===== src/rtl/i281_run_ctrl.sv =====
`timescale 1ns/1ps
// i281_run_ctrl: run/halt/step/breakpoint controller for the i281 core.
// The core advances only on cycles where core_en is high. Breakpoints stop
// the core before the matching instruction executes.
//
// state       | meaning
// ST_HALTED   | core frozen; every command is accepted
// ST_RUNNING  | core free-runs until a breakpoint or HALT
// ST_STEPPING | core runs step_rem more instructions, then halts
module i281_run_ctrl #(
    parameter int PC_W   = 6,
    parameter int NUM_BP = 4,
    parameter int CYC_W  = 16,
    parameter int IDX_W  = (NUM_BP > 1) ? $clog2(NUM_BP) : 1
) (
    input  logic             clock,
    input  logic             reset,
    input  logic             cmd_valid,
    output logic             cmd_ready,
    input  logic [2:0]       cmd_op,
    input  logic [IDX_W-1:0] cmd_idx,
    input  logic [CYC_W-1:0] cmd_arg,
    input  logic [PC_W-1:0]  pc,
    output logic             core_en,
    output logic             halted,
    output logic [1:0]       halt_cause,
    output logic [IDX_W-1:0] bp_hit_idx,
    output logic [CYC_W-1:0] instr_count
);

    localparam logic [2:0] OP_NOP     = 3'd0;
    localparam logic [2:0] OP_RUN     = 3'd1;
    localparam logic [2:0] OP_HALT    = 3'd2;
    localparam logic [2:0] OP_STEP    = 3'd3;
    localparam logic [2:0] OP_SET_BP  = 3'd4;
    localparam logic [2:0] OP_CLR_BP  = 3'd5;
    localparam logic [2:0] OP_CLR_CNT = 3'd6;

    localparam logic [1:0] CAUSE_NONE = 2'd0;
    localparam logic [1:0] CAUSE_CMD  = 2'd1;
    localparam logic [1:0] CAUSE_STEP = 2'd2;
    localparam logic [1:0] CAUSE_BP   = 2'd3;

    typedef enum logic [1:0] {
        ST_HALTED   = 2'd0,
        ST_RUNNING  = 2'd1,
        ST_STEPPING = 2'd2
    } state_t;

    state_t           state, state_nxt;
    logic [CYC_W-1:0] step_rem, step_rem_nxt;
    logic             skip, skip_nxt;
    logic [1:0]       cause_nxt;
    logic [IDX_W-1:0] hit_nxt;
    logic [CYC_W-1:0] count_nxt;

    logic [NUM_BP-1:0] bp_en;
    logic [PC_W-1:0]   bp_addr [NUM_BP];
    logic              bp_hit_any;
    logic [IDX_W-1:0]  bp_slot;
    logic              bp_match;
    logic              cmd_acc;
    logic              idx_ok;

    // Breakpoint compare; scanning downward leaves the lowest matching slot selected.
    always_comb begin
        bp_hit_any = 1'b0;
        bp_slot    = '0;
        for (int i = NUM_BP - 1; i >= 0; i--) begin
            if (bp_en[i] && (bp_addr[i] == pc)) begin
                bp_hit_any = 1'b1;
                bp_slot    = IDX_W'(i);
            end
        end
    end

    assign bp_match = bp_hit_any && !skip;
    assign core_en  = (state != ST_HALTED) && !bp_match;
    assign halted   = (state == ST_HALTED);
    assign cmd_acc  = cmd_valid && cmd_ready;
    assign idx_ok   = (int'(cmd_idx) < NUM_BP);

    // Command acceptance: anything while halted, only non-disruptive ops while the core moves.
    always_comb begin
        cmd_ready = 1'b1;
        if (state != ST_HALTED) begin
            cmd_ready = (cmd_op == OP_NOP) || (cmd_op == OP_HALT) ||
                        (cmd_op == OP_SET_BP) || (cmd_op == OP_CLR_BP);
        end
    end

    // Next-state logic; halt causes are tested in priority order breakpoint > step > HALT.
    always_comb begin
        state_nxt    = state;
        step_rem_nxt = step_rem;
        skip_nxt     = skip;
        cause_nxt    = halt_cause;
        hit_nxt      = bp_hit_idx;
        count_nxt    = instr_count;

        if (core_en) begin
            skip_nxt = 1'b0;
            if (instr_count != {CYC_W{1'b1}}) begin
                count_nxt = instr_count + CYC_W'(1);
            end
            if (state == ST_STEPPING) begin
                step_rem_nxt = step_rem - CYC_W'(1);
            end
        end

        case (state)
            ST_HALTED: begin
                if (cmd_acc) begin
                    case (cmd_op)
                        OP_RUN: begin
                            state_nxt = ST_RUNNING;
                            skip_nxt  = 1'b1;
                        end
                        OP_STEP: begin
                            state_nxt    = ST_STEPPING;
                            step_rem_nxt = (cmd_arg == '0) ? CYC_W'(1) : cmd_arg;
                            skip_nxt     = 1'b1;
                        end
                        OP_CLR_CNT: count_nxt = '0;
                        default: ;
                    endcase
                end
            end
            ST_RUNNING, ST_STEPPING: begin
                if (bp_match) begin
                    state_nxt = ST_HALTED;
                    cause_nxt = CAUSE_BP;
                    hit_nxt   = bp_slot;
                end else if ((state == ST_STEPPING) && core_en && (step_rem == CYC_W'(1))) begin
                    state_nxt = ST_HALTED;
                    cause_nxt = CAUSE_STEP;
                end else if (cmd_acc && (cmd_op == OP_HALT)) begin
                    state_nxt = ST_HALTED;
                    cause_nxt = CAUSE_CMD;
                end
            end
            default: state_nxt = ST_HALTED;
        endcase
    end

    // Controller state register.
    always_ff @(posedge clock) begin
        if (reset) begin
            state       <= ST_HALTED;
            step_rem    <= '0;
            skip        <= 1'b0;
            halt_cause  <= CAUSE_NONE;
            bp_hit_idx  <= '0;
            instr_count <= '0;
        end else begin
            state       <= state_nxt;
            step_rem    <= step_rem_nxt;
            skip        <= skip_nxt;
            halt_cause  <= cause_nxt;
            bp_hit_idx  <= hit_nxt;
            instr_count <= count_nxt;
        end
    end

    // Breakpoint slots; writable in any state, visible to the compare from the next cycle.
    always_ff @(posedge clock) begin
        if (reset) begin
            bp_en <= '0;
            for (int i = 0; i < NUM_BP; i++) begin
                bp_addr[i] <= '0;
            end
        end else if (cmd_acc && idx_ok) begin
            if (cmd_op == OP_SET_BP) begin
                bp_en[cmd_idx]   <= 1'b1;
                bp_addr[cmd_idx] <= cmd_arg[PC_W-1:0];
            end else if (cmd_op == OP_CLR_BP) begin
                bp_en[cmd_idx] <= 1'b0;
            end
        end
    end

endmodule

===== config.mk =====
export PLATFORM = ihp-sg13g2
export DESIGN_NAME = i281_run_ctrl
export DESIGN_NICKNAME = d
export VERILOG_FILES = /design/src/rtl/i281_run_ctrl.sv
export SDC_FILE = /design/constraint.sdc
export NUM_CORES = 1
export LEC_CHECK = 0
export BUFFER_PORTS_ARGS = -buffer_cell sg13g2_buf_2
export CAP_MARGIN = 20
export CORE_MARGIN = 20
export CORE_UTILIZATION = 54
export CTS_BUF_LIST = sg13g2_buf_4 sg13g2_buf_8
export CTS_CLUSTER_DIAMETER = 30
export DETAILED_ROUTE_END_ITERATION = 10
export PLACE_DENSITY = 0.79
export RECOVER_POWER = 25
export SLEW_MARGIN = 40
export SYNTH_ARGS = -nofsm -noshare
export SYNTH_HDL_FRONTEND = slang
export SYNTH_SLANG_ARGS = --single-unit
export TNS_END_PERCENT = 1

===== constraint.sdc =====
create_clock -name clock -period 1.34 [get_ports clock]
set_clock_uncertainty 0.05 [all_clocks]
set_input_delay 0.134 -clock clock [delete_from_list [all_inputs] [get_ports clock]]
set_output_delay 0.134 -clock clock [all_outputs]
set_load 0.005 [all_outputs]

==> results.env, run 1 <==
VIAS_PER_CELL=6.01
FINAL_DESIGN_AREA_NO_FILL_UM2=9760
FLOORPLAN.INITIALDENSITY=0.558
DP.FINAL_HPWL_UM=12300
POWER-PER-CELL-AREA_nW_PER_UM2=479
TIMING.RR.START='bp_addr[1][3]'
CLOCK_TREE.HTREE_LEVEL_COUNT=4
WORSTSETUPPATHTYPE='reg2reg'
CORE.ROWCOUNT=30
FINAL_NET_COUNT=731
SLEW_HEADROOM=0.856
CLKTRANSATPATHREGS_NS=0.03
CRITPATHMOSTFREQUENTCELL='buf_1'
WORSTPATHREQUIRED_NS=1.49
CP_SLOWEST_STAGE_DELAY_NS=0.19
SHARE_COMB_OF_TOTAL_POWER=0.078
CTS_INSERTED_BUFFERS=17
NUMBER_OF_GLOBAL_ROUTE_VIAS_BEFORE_REPAIR=4048
ANTENNA_VIOLATIONS_BEFORE_REPAIR=0
REPORT.FINAL.SLEW_VIOL_COUNT=0
DPL_CELL_AREA_UM2=8660
FIN_CRIT_SH=1.16
TIGHTEST_SLEW_NS=0.361
STATUS='finished with violations'
VIOLATIONS='fanout limit, setup timing'
NUM-FILL-CELLS=606
ANTENNADIODECOUNT=0
YS_FF_LATCH=67
CP-END-KIND='flip-flop'
FANOUT_VIOLATIONS=1
WORSTSKEWPAIRLATENCY_NS=0.33
ROUTED_WIRELENGTH_UM=17400
YOSYSWARNINGS=1
CLOCK-SINKS=67
LEAKAGE_POWER_FIGURE_nW=272
POWER_SWITCHING_SHARE=0.177
DIE_HEIGHT_UM=157
DRC_VIOLATIONS_LEFT=0
FINALHOLDVIOLCOUNT=0
DIEWIDTH_UM=157
POWER.SHARE.CLOCK=0.327
TOTAL_ITERATIONS_OF_THE_FIRST_DETAILED_ROUTING_RUN=4
RSZ0062_AT_GRT='true'
FIN_SETUP_TNS_NS=-3.42
TOP_LAYER='Metal5'
TRITONCTS='built'
CRITICAL_PATH.CELL_CHAIN='buf_1 -> buf_1 -> buf_1 -> buf_1 -> buf_1 -> buf_1 -> buf_1 -> buf_1 -> buf_1 -> buf_1 -> buf_1 -> buf_1 -> buf_1 -> buf_1 -> buf_2 -> nand2b_1 -> o21ai_1'
SYNTH-MAIN-FF-CELL='dfrbpq_1'
FIN_UTIL=0.741
DIE-AREA_UM2=24500
HP-CLASS='in2reg'
WORST_HOLD_STARTPOINT='cmd_idx[1]'
GRT_MAX_DEGREE=17
POSTLAYOUTSETUPSLACKWORST_NS=-0.214
TAPCELL_COUNT=0
CPMAXSTAGEDELAYCELL='dfrbpq_2'
VDD.IR_DROP.WORST_mV=7.77
YOSYSUNIQUECELLTYPES=38
PATH_MAX_FANOUT=2
DRIVE_GT1_FRAC=0.154
CORE_AREA_UM2=13200
SYNTH.CELL_AREA_UM2=7350
POWER.SHARE.SEQUENTIAL=0.595
DETAILROUTE.WIRELENGTH.METAL4_UM=1080
YOSYSSEQAREASHARE=0.447
GLOBALROUTETOTALUTIL=0.0933
CTSLONGESTPATHBUFFERS=2
TIMING.MAX_CAP.VIOLATIONS=0
CRITICAL_PATH_ARRIVAL_NS=1.70
CLOCKROOTBUFFER='buf_4'
FINALWORSTPATHREQUIREDPERIOD_NS=1.55
ENDPOINTS_FAILING_SETUP=37
FIRST_ITER_VIOLATIONS=349
AVERAGE_WIRE_LENGTH_PER_CELL_AFTER_DETAIL_ROUTING_UM=24.4
OVERFLOW_AFTER_GRT=0
POWER_SWITCHING_uW=830
DRTANTENNAVIOLNETS=0
AREA_GROWTH_SYN_TO_LAYOUT_PCT=32.8
PORT_BUFFERS=52
METAL3ROUTEDLENGTH_UM=6510
VIA_COUNT=4277
WIRE_LENGTH_OF_THE_FIRST_GLOBAL_ROUTING_PASS_UM=26100
CELLINTERNALPOWER_mW=3.85
SYNTHESIS.AREA_PER_INSTANCE_UM2=15.9
ACHIEVABLE-FREQUENCY_GHz=0.644
CP-START-KIND='flip-flop'
TOP_LEVEL_PORTS=53
NETLIST_INSTANCES=461
DETAIL_ROUTE.WIRELENGTH.METAL2_UM=9760
CRITICAL_PATH.STARTPOINT='bp_addr[1][3]'
GP_CONGESTION=0.498
cell usage after synthesis, types with 14 or more instances:
cell,n,area [um^2]
nand2_1,22,160
a221oi_1,19,276
inv_1,27,147
nor4_1,20,218
a21oi_1,25,227
nor2_1,31,225
nor3_1,18,163
nand3_1,14,127
dfrbpq_1,67,3280
nand2b_1,37,336
and4_1,20,290
o21ai_1,31,281
and2_1,15,136
layer usage:
layer,vias up,global-route usage
Metal4,6,0.00189
Metal3,217,0.127
Metal2,1938,0.261
Metal5,-,0
Metal1,2116,-
area by class of cell:
cell class	count	area, um^2	share of cell area
multi-input combinational	335	3650	0.374
timing repair buffer	185	1700	0.174
clock inverter	13	70.8	0.00725
clock buffer	17	392	0.0402
sequential	67	3300	0.338
tie	67	486	0.0498
inverter	28	158	0.0162
flip-flops by register name, summed over array words and instances, names as in the netlist:
signal	count
step_rem	16
bp_hit_idx	2
instr_count	16
halt_cause	2
skip	1
state	2
bp_en	4
bp_addr	24
critical path, delay by kind of cell, from the launching register on:
| kind | cells | cell delay, ns |
|---|---|---|
| AOI/OAI and AO/OA | 1 | 0.09 |
| buffers and inverters | 15 | 1.03 |
| and+or+nand+nor | 1 | 0.06 |
| DFF | 1 | 0.19 |
what timing repair did:
action / 4_1_cts / 5_1_grt
hold buffers: 17 / 0
setup buffers: 14 / 16
resized for setup: 18 / 17
setup endpoints to repair: 34 / 37
gates cloned: 0 / 0
pin swaps: 16 / 20
hold endpoints to repair: 32 / 0
per-stage QoR:
stage               worst slack, ns  instances  hold WS [ns]  power, mW
floorplan                    0.0380        527         0.180       3.00
global placement             -0.177        638         0.250       3.10
detailed placement           -0.260        638         0.253       3.11
CTS                          -0.166        698        0.0167       4.68
global route                 -0.305        712        0.0126       4.81
finish                       -0.214        712        0.0402       4.68
cells in the final DEF (no fill, tap or decap), types with 5 or more instances in the layout:
cell type	Yosys	layout
buf_1	13	107
tiehi	1	67
dfrbpq_1	67	57
buf_2	7	52
inv_1	27	40
nand2b_1	37	37
o21ai_1	31	31
nor2_1	31	31
a21oi_1	25	25
nand2_1	22	21
buf_8	5	21
and4_1	20	20
a221oi_1	19	19
dlygate4sd3_1	0	17
nor3_1	18	15
and2_1	15	14
nor4_1	20	14
nand3_1	14	14
xnor2_1	13	13
xor2_1	12	12
nand4_1	12	12
dfrbpq_2	0	10
and3_1	8	8
mux2_1	8	8
nor4_2	1	7
or2_1	6	6
nor3_2	3	6
buf_4	5	5
final timing paths:
check,end,slack [ns],depth (start not counted)
worst max-delay path,bp_addr[1][3],-0.21,17
worst min-delay path,bp_addr[0][1],0.04,4
worst max register to register,bp_addr[1][3],-0.21,17
worst min register to register,halt_cause[1],0.26,2
kinds of logic after synthesis:
group,count (synthesis),share of synthesized area
AOI/OAI and AO/OA,80,0.115
xor gates and xnor gates,25,0.0494
buffers and inverters,58,0.0684
DFF,67,0.447
muxes,8,0.0198
other,1,0.000988
and+or+nand+nor,222,0.300
power by group through the flow:
stage          Clock [mW]  Combinational (mW)  Sequential, mW
2_1_floorplan           0               0.197            2.80
3_3_place_gp            0               0.291            2.81
3_5_place_dp            0               0.302            2.81
4_1_cts              1.55               0.343            2.78
5_1_grt              1.63               0.395            2.79
6_report             1.53               0.364            2.78
No activity file was read; power rests on OpenSTA's default activity.
==> inputs of run 2 (changes only) <==
--- a/config.mk
+++ b/config.mk
@@ -5,6 +5,7 @@
 export SDC_FILE = /design/constraint.sdc
 export NUM_CORES = 1
 export LEC_CHECK = 0
+export ABC_AREA = 1
 export BUFFER_PORTS_ARGS = -buffer_cell sg13g2_buf_2
 export CAP_MARGIN = 20
 export CORE_MARGIN = 20
@@ -12,7 +13,7 @@
 export CTS_BUF_LIST = sg13g2_buf_4 sg13g2_buf_8
 export CTS_CLUSTER_DIAMETER = 30
 export DETAILED_ROUTE_END_ITERATION = 10
-export PLACE_DENSITY = 0.79
+export PLACE_DENSITY = 0.8
 export RECOVER_POWER = 25
 export SLEW_MARGIN = 40
 export SYNTH_ARGS = -nofsm -noshare
==> run 2 against run 1 <==
Against the previous run:
- the flow still finishes with violations (fanout limit, setup timing)
- sequential power up 1%
- via count decreased by 8.9%
- critical path depth is 2 lower
- critical path type unchanged
- largest cell class is now registers
==> results.env, run 2 <==
FINAL_DESIGN_AREA_NO_FILL_UM2=9280
CRITPATHBUFINV=2
FINALHOLDVIOLCOUNT=0
FIN_CELLS=734
RSZ0062_AT_GRT='true'
DIE-AREA_UM2=23400
REPORT.POWER.TOTAL_mW=4.78
SYNTH_MOST_COMMON_CELL='inv_1'
TIMING.MAX_CAP.VIOLATIONS=0
DETAILROUTE.WIRELENGTH.METAL4_UM=592
SYNTHTOPCELLSBYAREA='dfrbpq_1 48%, nand2_1 7.5%, o21ai_1 6.5%, a21oi_1 6.2%, inv_1 6.2%'
DP.FINAL_HPWL_UM=11200
FLOORPLAN.INITIALDENSITY=0.559
CORE.ROWCOUNT=29
DETAIL_ROUTE.WIRELENGTH.METAL2_UM=8360
VDD.IR_DROP.WORST_mV=23.9
WORSTSETUPPATHTYPE='reg2reg'
FINAL_NET_COUNT=753
GP_CONGESTION=0.517
DRIVE_GT1_FRAC=0.200
ENDPOINTS_FAILING_SETUP=34
NUMBER_OF_GLOBAL_ROUTE_VIAS_BEFORE_REPAIR=3857
CP-ENDPOINT='step_rem[15]'
POSTLAYOUTSETUPSLACKWORST_NS=-0.231
CPMAXSTAGEDELAYCELL='dfrbpq_1'
CORE_AREA_UM2=12300
CLOCK-SINKS=67
DRTANTENNAVIOLNETS=0
DIE_HEIGHT_UM=153
WORST_PATH_DOMINANT_CELL_FAMILY='simple AND/OR/NAND/NOR gates'
SYNTHESIS.AREA_PER_INSTANCE_UM2=14.1
VIOLATIONS='fanout limit, setup timing'
CP_SLOWEST_STAGE_DELAY_NS=0.18
ANTENNA_VIOLATIONS_BEFORE_REPAIR=0
NETLIST_INSTANCES=488
SLEW_HEADROOM=0.881
DPL_CELL_AREA_UM2=8420
SYNTH.CELL_AREA_UM2=6880
SYNTH.TOP_CELLS.BY_COUNT='78 x inv_1, 71 x nand2_1, 67 x dfrbpq_1'
LARGEST_REGISTER_FFS=24
VIAS_PER_CELL=5.31
PATH_MAX_FANOUT=5
LAYOUT.CELLS.MOST_COMMON_LIST='86 x inv_1, 86 x buf_1, 67 x tiehi, 62 x dfrbpq_1, 59 x nand2_1'
LAYOUT_TOP_REGISTERS='bp_addr x24, instr_count x16, step_rem x16'
AREA_GROWTH_SYN_TO_LAYOUT_PCT=34.9
TAPCELL_COUNT=0
CRITICAL_PATH_ARRIVAL_NS=1.74
YOSYSUNIQUECELLTYPES=30
HP-CLASS='in2reg'
CLOCK_TREE.HTREE_LEVEL_COUNT=4
CRIT_CELLS=15
YOSYSSEQAREASHARE=0.477
GRT_MAX_DEGREE=17
CP-START-KIND='flip-flop'
REG_TO_REG_ENDPOINT='step_rem[15]'
ROUTED_WIRELENGTH_UM=14800
SETUP.REG_TO_REG.WORST_SLACK_NS=-0.23
GLOBALROUTETOTALUTIL=0.0865
WORSTSKEWPAIRLATENCY_NS=0.33
STATUS='finished with violations'
METAL3ROUTEDLENGTH_UM=5880
SYNTH-MAIN-FF-CELL='dfrbpq_1'
PORT_BUFFERS=52
WIRE_LENGTH_OF_THE_FIRST_GLOBAL_ROUTING_PASS_UM=23400
NUM-FILL-CELLS=584
CTSLONGESTPATHBUFFERS=2
DIEWIDTH_UM=153
REPORT.FINAL.SLEW_VIOL_COUNT=0
TOTAL_ITERATIONS_OF_THE_FIRST_DETAILED_ROUTING_RUN=4
YS_FF_LATCH=67
PLACE_WS_NS=-0.295
PLACEDCELLCOUNT=689
FIN_CRIT_SH=1.17
YOSYSWARNINGS=1
CP-END-KIND='flip-flop'
AVERAGE_WIRE_LENGTH_PER_CELL_AFTER_DETAIL_ROUTING_UM=20.2
CRITPATHMOSTFREQUENTCELL='nand2_2'
FANOUT_VIOLATIONS=1
TIGHTEST_SLEW_NS=0.298
CRITICAL_PATH.CELL_CHAIN='buf_1 -> o21ai_1 -> nor3_1 -> nand2_2 -> nand2_2 -> nand2_2 -> nand3_1 -> nor3_2 -> buf_2 -> nand4_1 -> nor3_2 -> nand2_1 -> nand2_1 -> nor2b_1 -> nor2b_1'
DRC_VIOLATIONS_LEFT=0
TIMING.RR.START='bp_addr[2][0]'
ANTENNADIODECOUNT=0
FINALWORSTPATHREQUIREDPERIOD_NS=1.57
CRITICAL_PATH.STARTPOINT='bp_addr[2][0]'
SYNTH_AREA_LEADER_CELL='dfrbpq_1'
OVERFLOW_AFTER_GRT=0
LEAKAGE_POWER_FIGURE_nW=243
CLOCKROOTBUFFER='buf_4'
CTS_INSERTED_BUFFERS=17
WORSTPATHREQUIRED_NS=1.51
TRITONCTS='built'
FIRST_ITER_VIOLATIONS=268
VIA_COUNT=3895
CLKTRANSATPATHREGS_NS=0.03
TOP_LEVEL_PORTS=53
YOSYSTOPAREACELLSHARE=0.477
ACHIEVABLE-FREQUENCY_GHz=0.636
TOP_REGISTER='bp_addr'
POWER-PER-CELL-AREA_nW_PER_UM2=515
WORSTREGTOREGCELLS=15
==> run 2: cell types whose count changed after synthesis, sizes merged, moves of 22 or more <==
cell,delta
nand2b,-29
nand2,+62
nor2,+26
a21oi,+22
inv,+53
==> run 2: layer usage <==
metal,GRT usage,vias to the layer above,share of wire
Metal3,0.127,116,0.40
Metal1,-,2034,-
Metal2,0.232,1745,0.56
Metal4,0,0,0.040
Metal5,0,-,0
==> run 2: power by group <==
part           internal (mW)  switching [mW]  total [mW]
clock                  0.927           0.593        1.52
sequential              2.79          0.0275        2.82
combinational          0.180           0.261       0.441
==> run 2: timing repair <==
item	CTS	global route
pin swaps	0	3
resized for setup	21	27
hold endpoints to repair	15	0
setup buffers	0	1
hold buffers	14	0
setup endpoints to repair	56	66
==> run 2: worst min-delay path by stage <==
stage	from	end	slack (ns)	depth (start not counted)
floorplan	cmd_op[0]	bp_en[0]	0.16	1
global placement	bp_hit_idx[0]	bp_hit_idx[0]	0.23	2
detailed placement	bp_hit_idx[0]	bp_hit_idx[0]	0.23	2
CTS	cmd_arg[15]	step_rem[0]	0.0003	4
global route	cmd_arg[15]	step_rem[0]	0.005	4
finish	cmd_arg[15]	step_rem[15]	0.02	4
==> run 2: area by class of cell <==
type                            instances  area, um^2  share of cell area
Multi-Input combinational cell        328        3140               0.338
Inverter                               81         463              0.0498
Sequential cell                        67        3290               0.355
Timing Repair Buffer                  161        1440               0.155
Clock buffer                           17         392              0.0422
Clock inverter                         13        70.8             0.00762
Tie cell                               67         486              0.0524
==> run 2: per-stage QoR <==
stage                     hold slack, ns  setup TNS [ns]  utilization
final                             0.0157           -3.22        0.754
after CTS                       0.000258           -3.63        0.746
after global routing             0.00505           -9.67        0.754
after global placement             0.232           -5.41        0.683
after floorplan                    0.156           -2.19            -
after detailed placement           0.235           -7.68        0.683
==> run 2: cells by family (layout without fill, tap and decap cells) <==
family	count (synthesis)	in the layout	share of synthesized area
AND/OR/NAND/NOR	198	198	0.241
other	1	67	0.00105
flip-flops	67	67	0.477
buffers and inverters	92	272	0.0849
XOR/XNOR	23	23	0.0485
AO/OA/AOI/OAI	107	107	0.148
==> run 2: worst min-delay path, stage by stage <==
cell,delay [ns]
buf_2,0.06
inv_1,0.03
a21oi_1,0.06
nor2b_1,0.07
==> inputs of run 3 (changes only) <==
--- a/config.mk
+++ b/config.mk
@@ -9,11 +9,11 @@
 export BUFFER_PORTS_ARGS = -buffer_cell sg13g2_buf_2
 export CAP_MARGIN = 20
 export CORE_MARGIN = 20
-export CORE_UTILIZATION = 54
-export CTS_BUF_LIST = sg13g2_buf_4 sg13g2_buf_8
+export CORE_UTILIZATION = 53
+export CTS_BUF_LIST = sg13g2_buf_4 sg13g2_buf_8 sg13g2_buf_16
 export CTS_CLUSTER_DIAMETER = 30
 export DETAILED_ROUTE_END_ITERATION = 10
-export PLACE_DENSITY = 0.8
+export PLACE_DENSITY = 0.79
 export RECOVER_POWER = 25
 export SLEW_MARGIN = 40
 export SYNTH_ARGS = -nofsm -noshare
==> run 3 against run 2 <==
Against the previous run:
- the flow still finishes with violations (fanout limit, setup timing)
- final cell count is 2.5% higher
- global-route usage up 0.85 points
- die area increased by 1.4%
- wire length increased by 10%
- critical endpoint is now state[0]
- largest cell class unchanged
==> results.env, run 3 (synthesis gave the netlist of run 2 again) <==
CORE.ROWCOUNT=29
FINALWORSTPATHREQUIREDPERIOD_NS=1.69
AVERAGE_WIRE_LENGTH_PER_CELL_AFTER_DETAIL_ROUTING_UM=21.8
ANTENNADIODECOUNT=0
CLKTRANSATPATHREGS_NS=0.04
CTSLONGESTPATHBUFFERS=2
CLOCKROOTBUFFER='buf_4'
FINAL_DESIGN_AREA_NO_FILL_UM2=9860
DIEWIDTH_UM=154
WORSTSETUPPATHTYPE='reg2reg'
DRTANTENNAVIOLNETS=0
PORT_BUFFERS=52
WORSTPATHREQUIRED_NS=1.61
OVERFLOW_AFTER_GRT=0
NUMBER_OF_GLOBAL_ROUTE_VIAS_BEFORE_REPAIR=4087
GLOBALROUTETOTALUTIL=0.0950
CRITICAL_PATH_ARRIVAL_NS=1.96
STATUS='finished with violations'
CPMAXSTAGEDELAYCELL='dfrbpq_2'
VIAS_PER_CELL=5.49
REPORT.FINAL.SLEW_VIOL_COUNT=0
DIE-AREA_UM2=23700
CP_SLOWEST_STAGE_DELAY_NS=0.19
METAL3ROUTEDLENGTH_UM=6160
PATH_MAX_FANOUT=3
ENDPOINTS_FAILING_SETUP=59
CORE_AREA_UM2=12500
AREA_GROWTH_SYN_TO_LAYOUT_PCT=43.4
ACHIEVABLE-FREQUENCY_GHz=0.592
LAYOUT.CELLS.MOST_COMMON_LIST='93 x buf_1, 87 x inv_1, 67 x tiehi, 63 x dfrbpq_1, 59 x buf_2'
TOTAL_ITERATIONS_OF_THE_FIRST_DETAILED_ROUTING_RUN=4
SLEW_HEADROOM=0.866
DPL_CELL_AREA_UM2=8420
FLOORPLAN.INITIALDENSITY=0.552
CP-END-KIND='flip-flop'
GRT_MAX_DEGREE=17
DIE_HEIGHT_UM=154
TRITONCTS='built'
HP-CLASS='in2reg'
CRITICAL_PATH.CELL_CHAIN='nor2_1 -> nor2_2 -> nand2_1 -> nor2_2 -> nand2_2 -> nand2_2 -> nand2_2 -> buf_1 -> nand2_2 -> buf_1 -> buf_1 -> buf_1 -> buf_8 -> a21oi_2 -> nand2_2 -> inv_1 -> buf_1 -> nand2_1 -> a21oi_1'
CTS_INSERTED_BUFFERS=17
LARGEST_REGISTER_FFS=24
DRIVE_GT1_FRAC=0.195
CLOCK_TREE.HTREE_LEVEL_COUNT=4
FINALHOLDVIOLCOUNT=0
LAYOUT_TOP_REGISTERS='bp_addr x24, instr_count x16, step_rem x16'
DP.FINAL_HPWL_UM=11300
VIOLATIONS='fanout limit, setup timing'
TOP_REGISTER='bp_addr'
POSTLAYOUTSETUPSLACKWORST_NS=-0.350
FINAL_COMMON_CELL='buf_1'
ROUTED_WIRELENGTH_UM=16400
GP_CONGESTION=0.516
WIRE_LENGTH_OF_THE_FIRST_GLOBAL_ROUTING_PASS_UM=25600
TIGHTEST_SLEW_NS=0.336
DETAIL_ROUTE.WIRELENGTH.METAL2_UM=8780
FINAL_NET_COUNT=771
FANOUT_VIOLATIONS=1
FIN_CRIT_SH=1.26
TOP_LEVEL_PORTS=53
VDD.IR_DROP.WORST_mV=7.56
FIRST_ITER_VIOLATIONS=310
DRC_VIOLATIONS_LEFT=0
REPORT.POWER.TOTAL_mW=5.90
RSZ0062_AT_GRT='true'
ANTENNA_VIOLATIONS_BEFORE_REPAIR=0
NUM-FILL-CELLS=477
LEAKAGE_POWER_FIGURE_nW=245
POWER-PER-CELL-AREA_nW_PER_UM2=598
DETAILROUTE.WIRELENGTH.METAL4_UM=1430
CP-START-KIND='flip-flop'
TAPCELL_COUNT=0
TIMING.MAX_CAP.VIOLATIONS=0
VIA_COUNT=4126
CLOCK-SINKS=67
WORSTSKEWPAIRLATENCY_NS=0.46
-- run 3: changes by cell type in the layout (fill, tap and decap cells not counted), moves of 7 or more --
cell           change
buf_16            +16
buf_8             -16
dlygate4sd3_1     +10
buf_1              +7
-- run 3: metrics by stage --
step / setup TNS, ns / instances / utilization / worst slack, ns / hold slack [ns]
2_1_floorplan: -2.19 / 554 / - / -0.233 / 0.156
3_3_place_gp: -7.33 / 693 / 0.676 / -0.292 / 0.229
3_5_place_dp: -9.31 / 693 / 0.676 / -0.342 / 0.240
4_1_cts: -7.21 / 752 / 0.785 / -0.288 / 0.165
5_1_grt: -17.22 / 752 / 0.791 / -0.483 / 0.140
6_report: -9.33 / 752 / 0.791 / -0.350 / 0.167
-- run 3: timing repair --
action / CTS / global route
endpoints found under the hold margin: 45 / 0
hold buffers: 24 / 0
gates resized for setup: 32 / 20
endpoints found under the setup margin: 62 / 68
pin swaps: 6 / 5
setup buffers: 5 / 0
-- run 3: cell type report --
cell class | count | area, um^2 | share of cell area
clock inverters | 13 | 70.8 | 0.00717
repair buffers | 179 | 1660 | 0.169
tie cells | 67 | 486 | 0.0493
flip-flops and latches | 67 | 3290 | 0.334
inverters | 81 | 461 | 0.0467
clock buffers | 17 | 740 | 0.0751
multi-input cells | 328 | 3150 | 0.320
-- run 3: worst paths after layout --
| kind | startpoint | to | slack [ns] | cells past startpoint |
|---|---|---|---|---|
| worst max-delay path | bp_addr[2][1] | state[0] | -0.35 | 19 |
| worst min-delay path | reset | step_rem[3] | 0.17 | 3 |
| worst max register to register | bp_addr[2][1] | state[0] | -0.35 | 19 |
| worst min register to register | bp_hit_idx[0] | bp_hit_idx[0] | 0.25 | 2 |
-- run 3: report_power, final --
part           switching, mW  internal, mW  total (mW)
logic                  0.274         0.194       0.469
registers             0.0274          2.79        2.81
clock network          0.763          1.85        2.62
-- run 3: critical path, delay by kind of cell (launching register included) --
kind / cells / cell delay (ns)
buf+inv: 7 / 0.53
flops: 1 / 0.19
simple gates: 10 / 0.59
compound gates: 2 / 0.16
-- run 3: routing by layer --
| metal | GRT usage | vias up | share of wire |
|---|---|---|---|
| Metal1 | - | 2078 | - |
| Metal2 | 0.263 | 1816 | 0.54 |
| Metal3 | 0.127 | 230 | 0.38 |
| Metal4 | 0.00813 | 2 | 0.087 |
| Metal5 | 0 | - | 0.00037 |
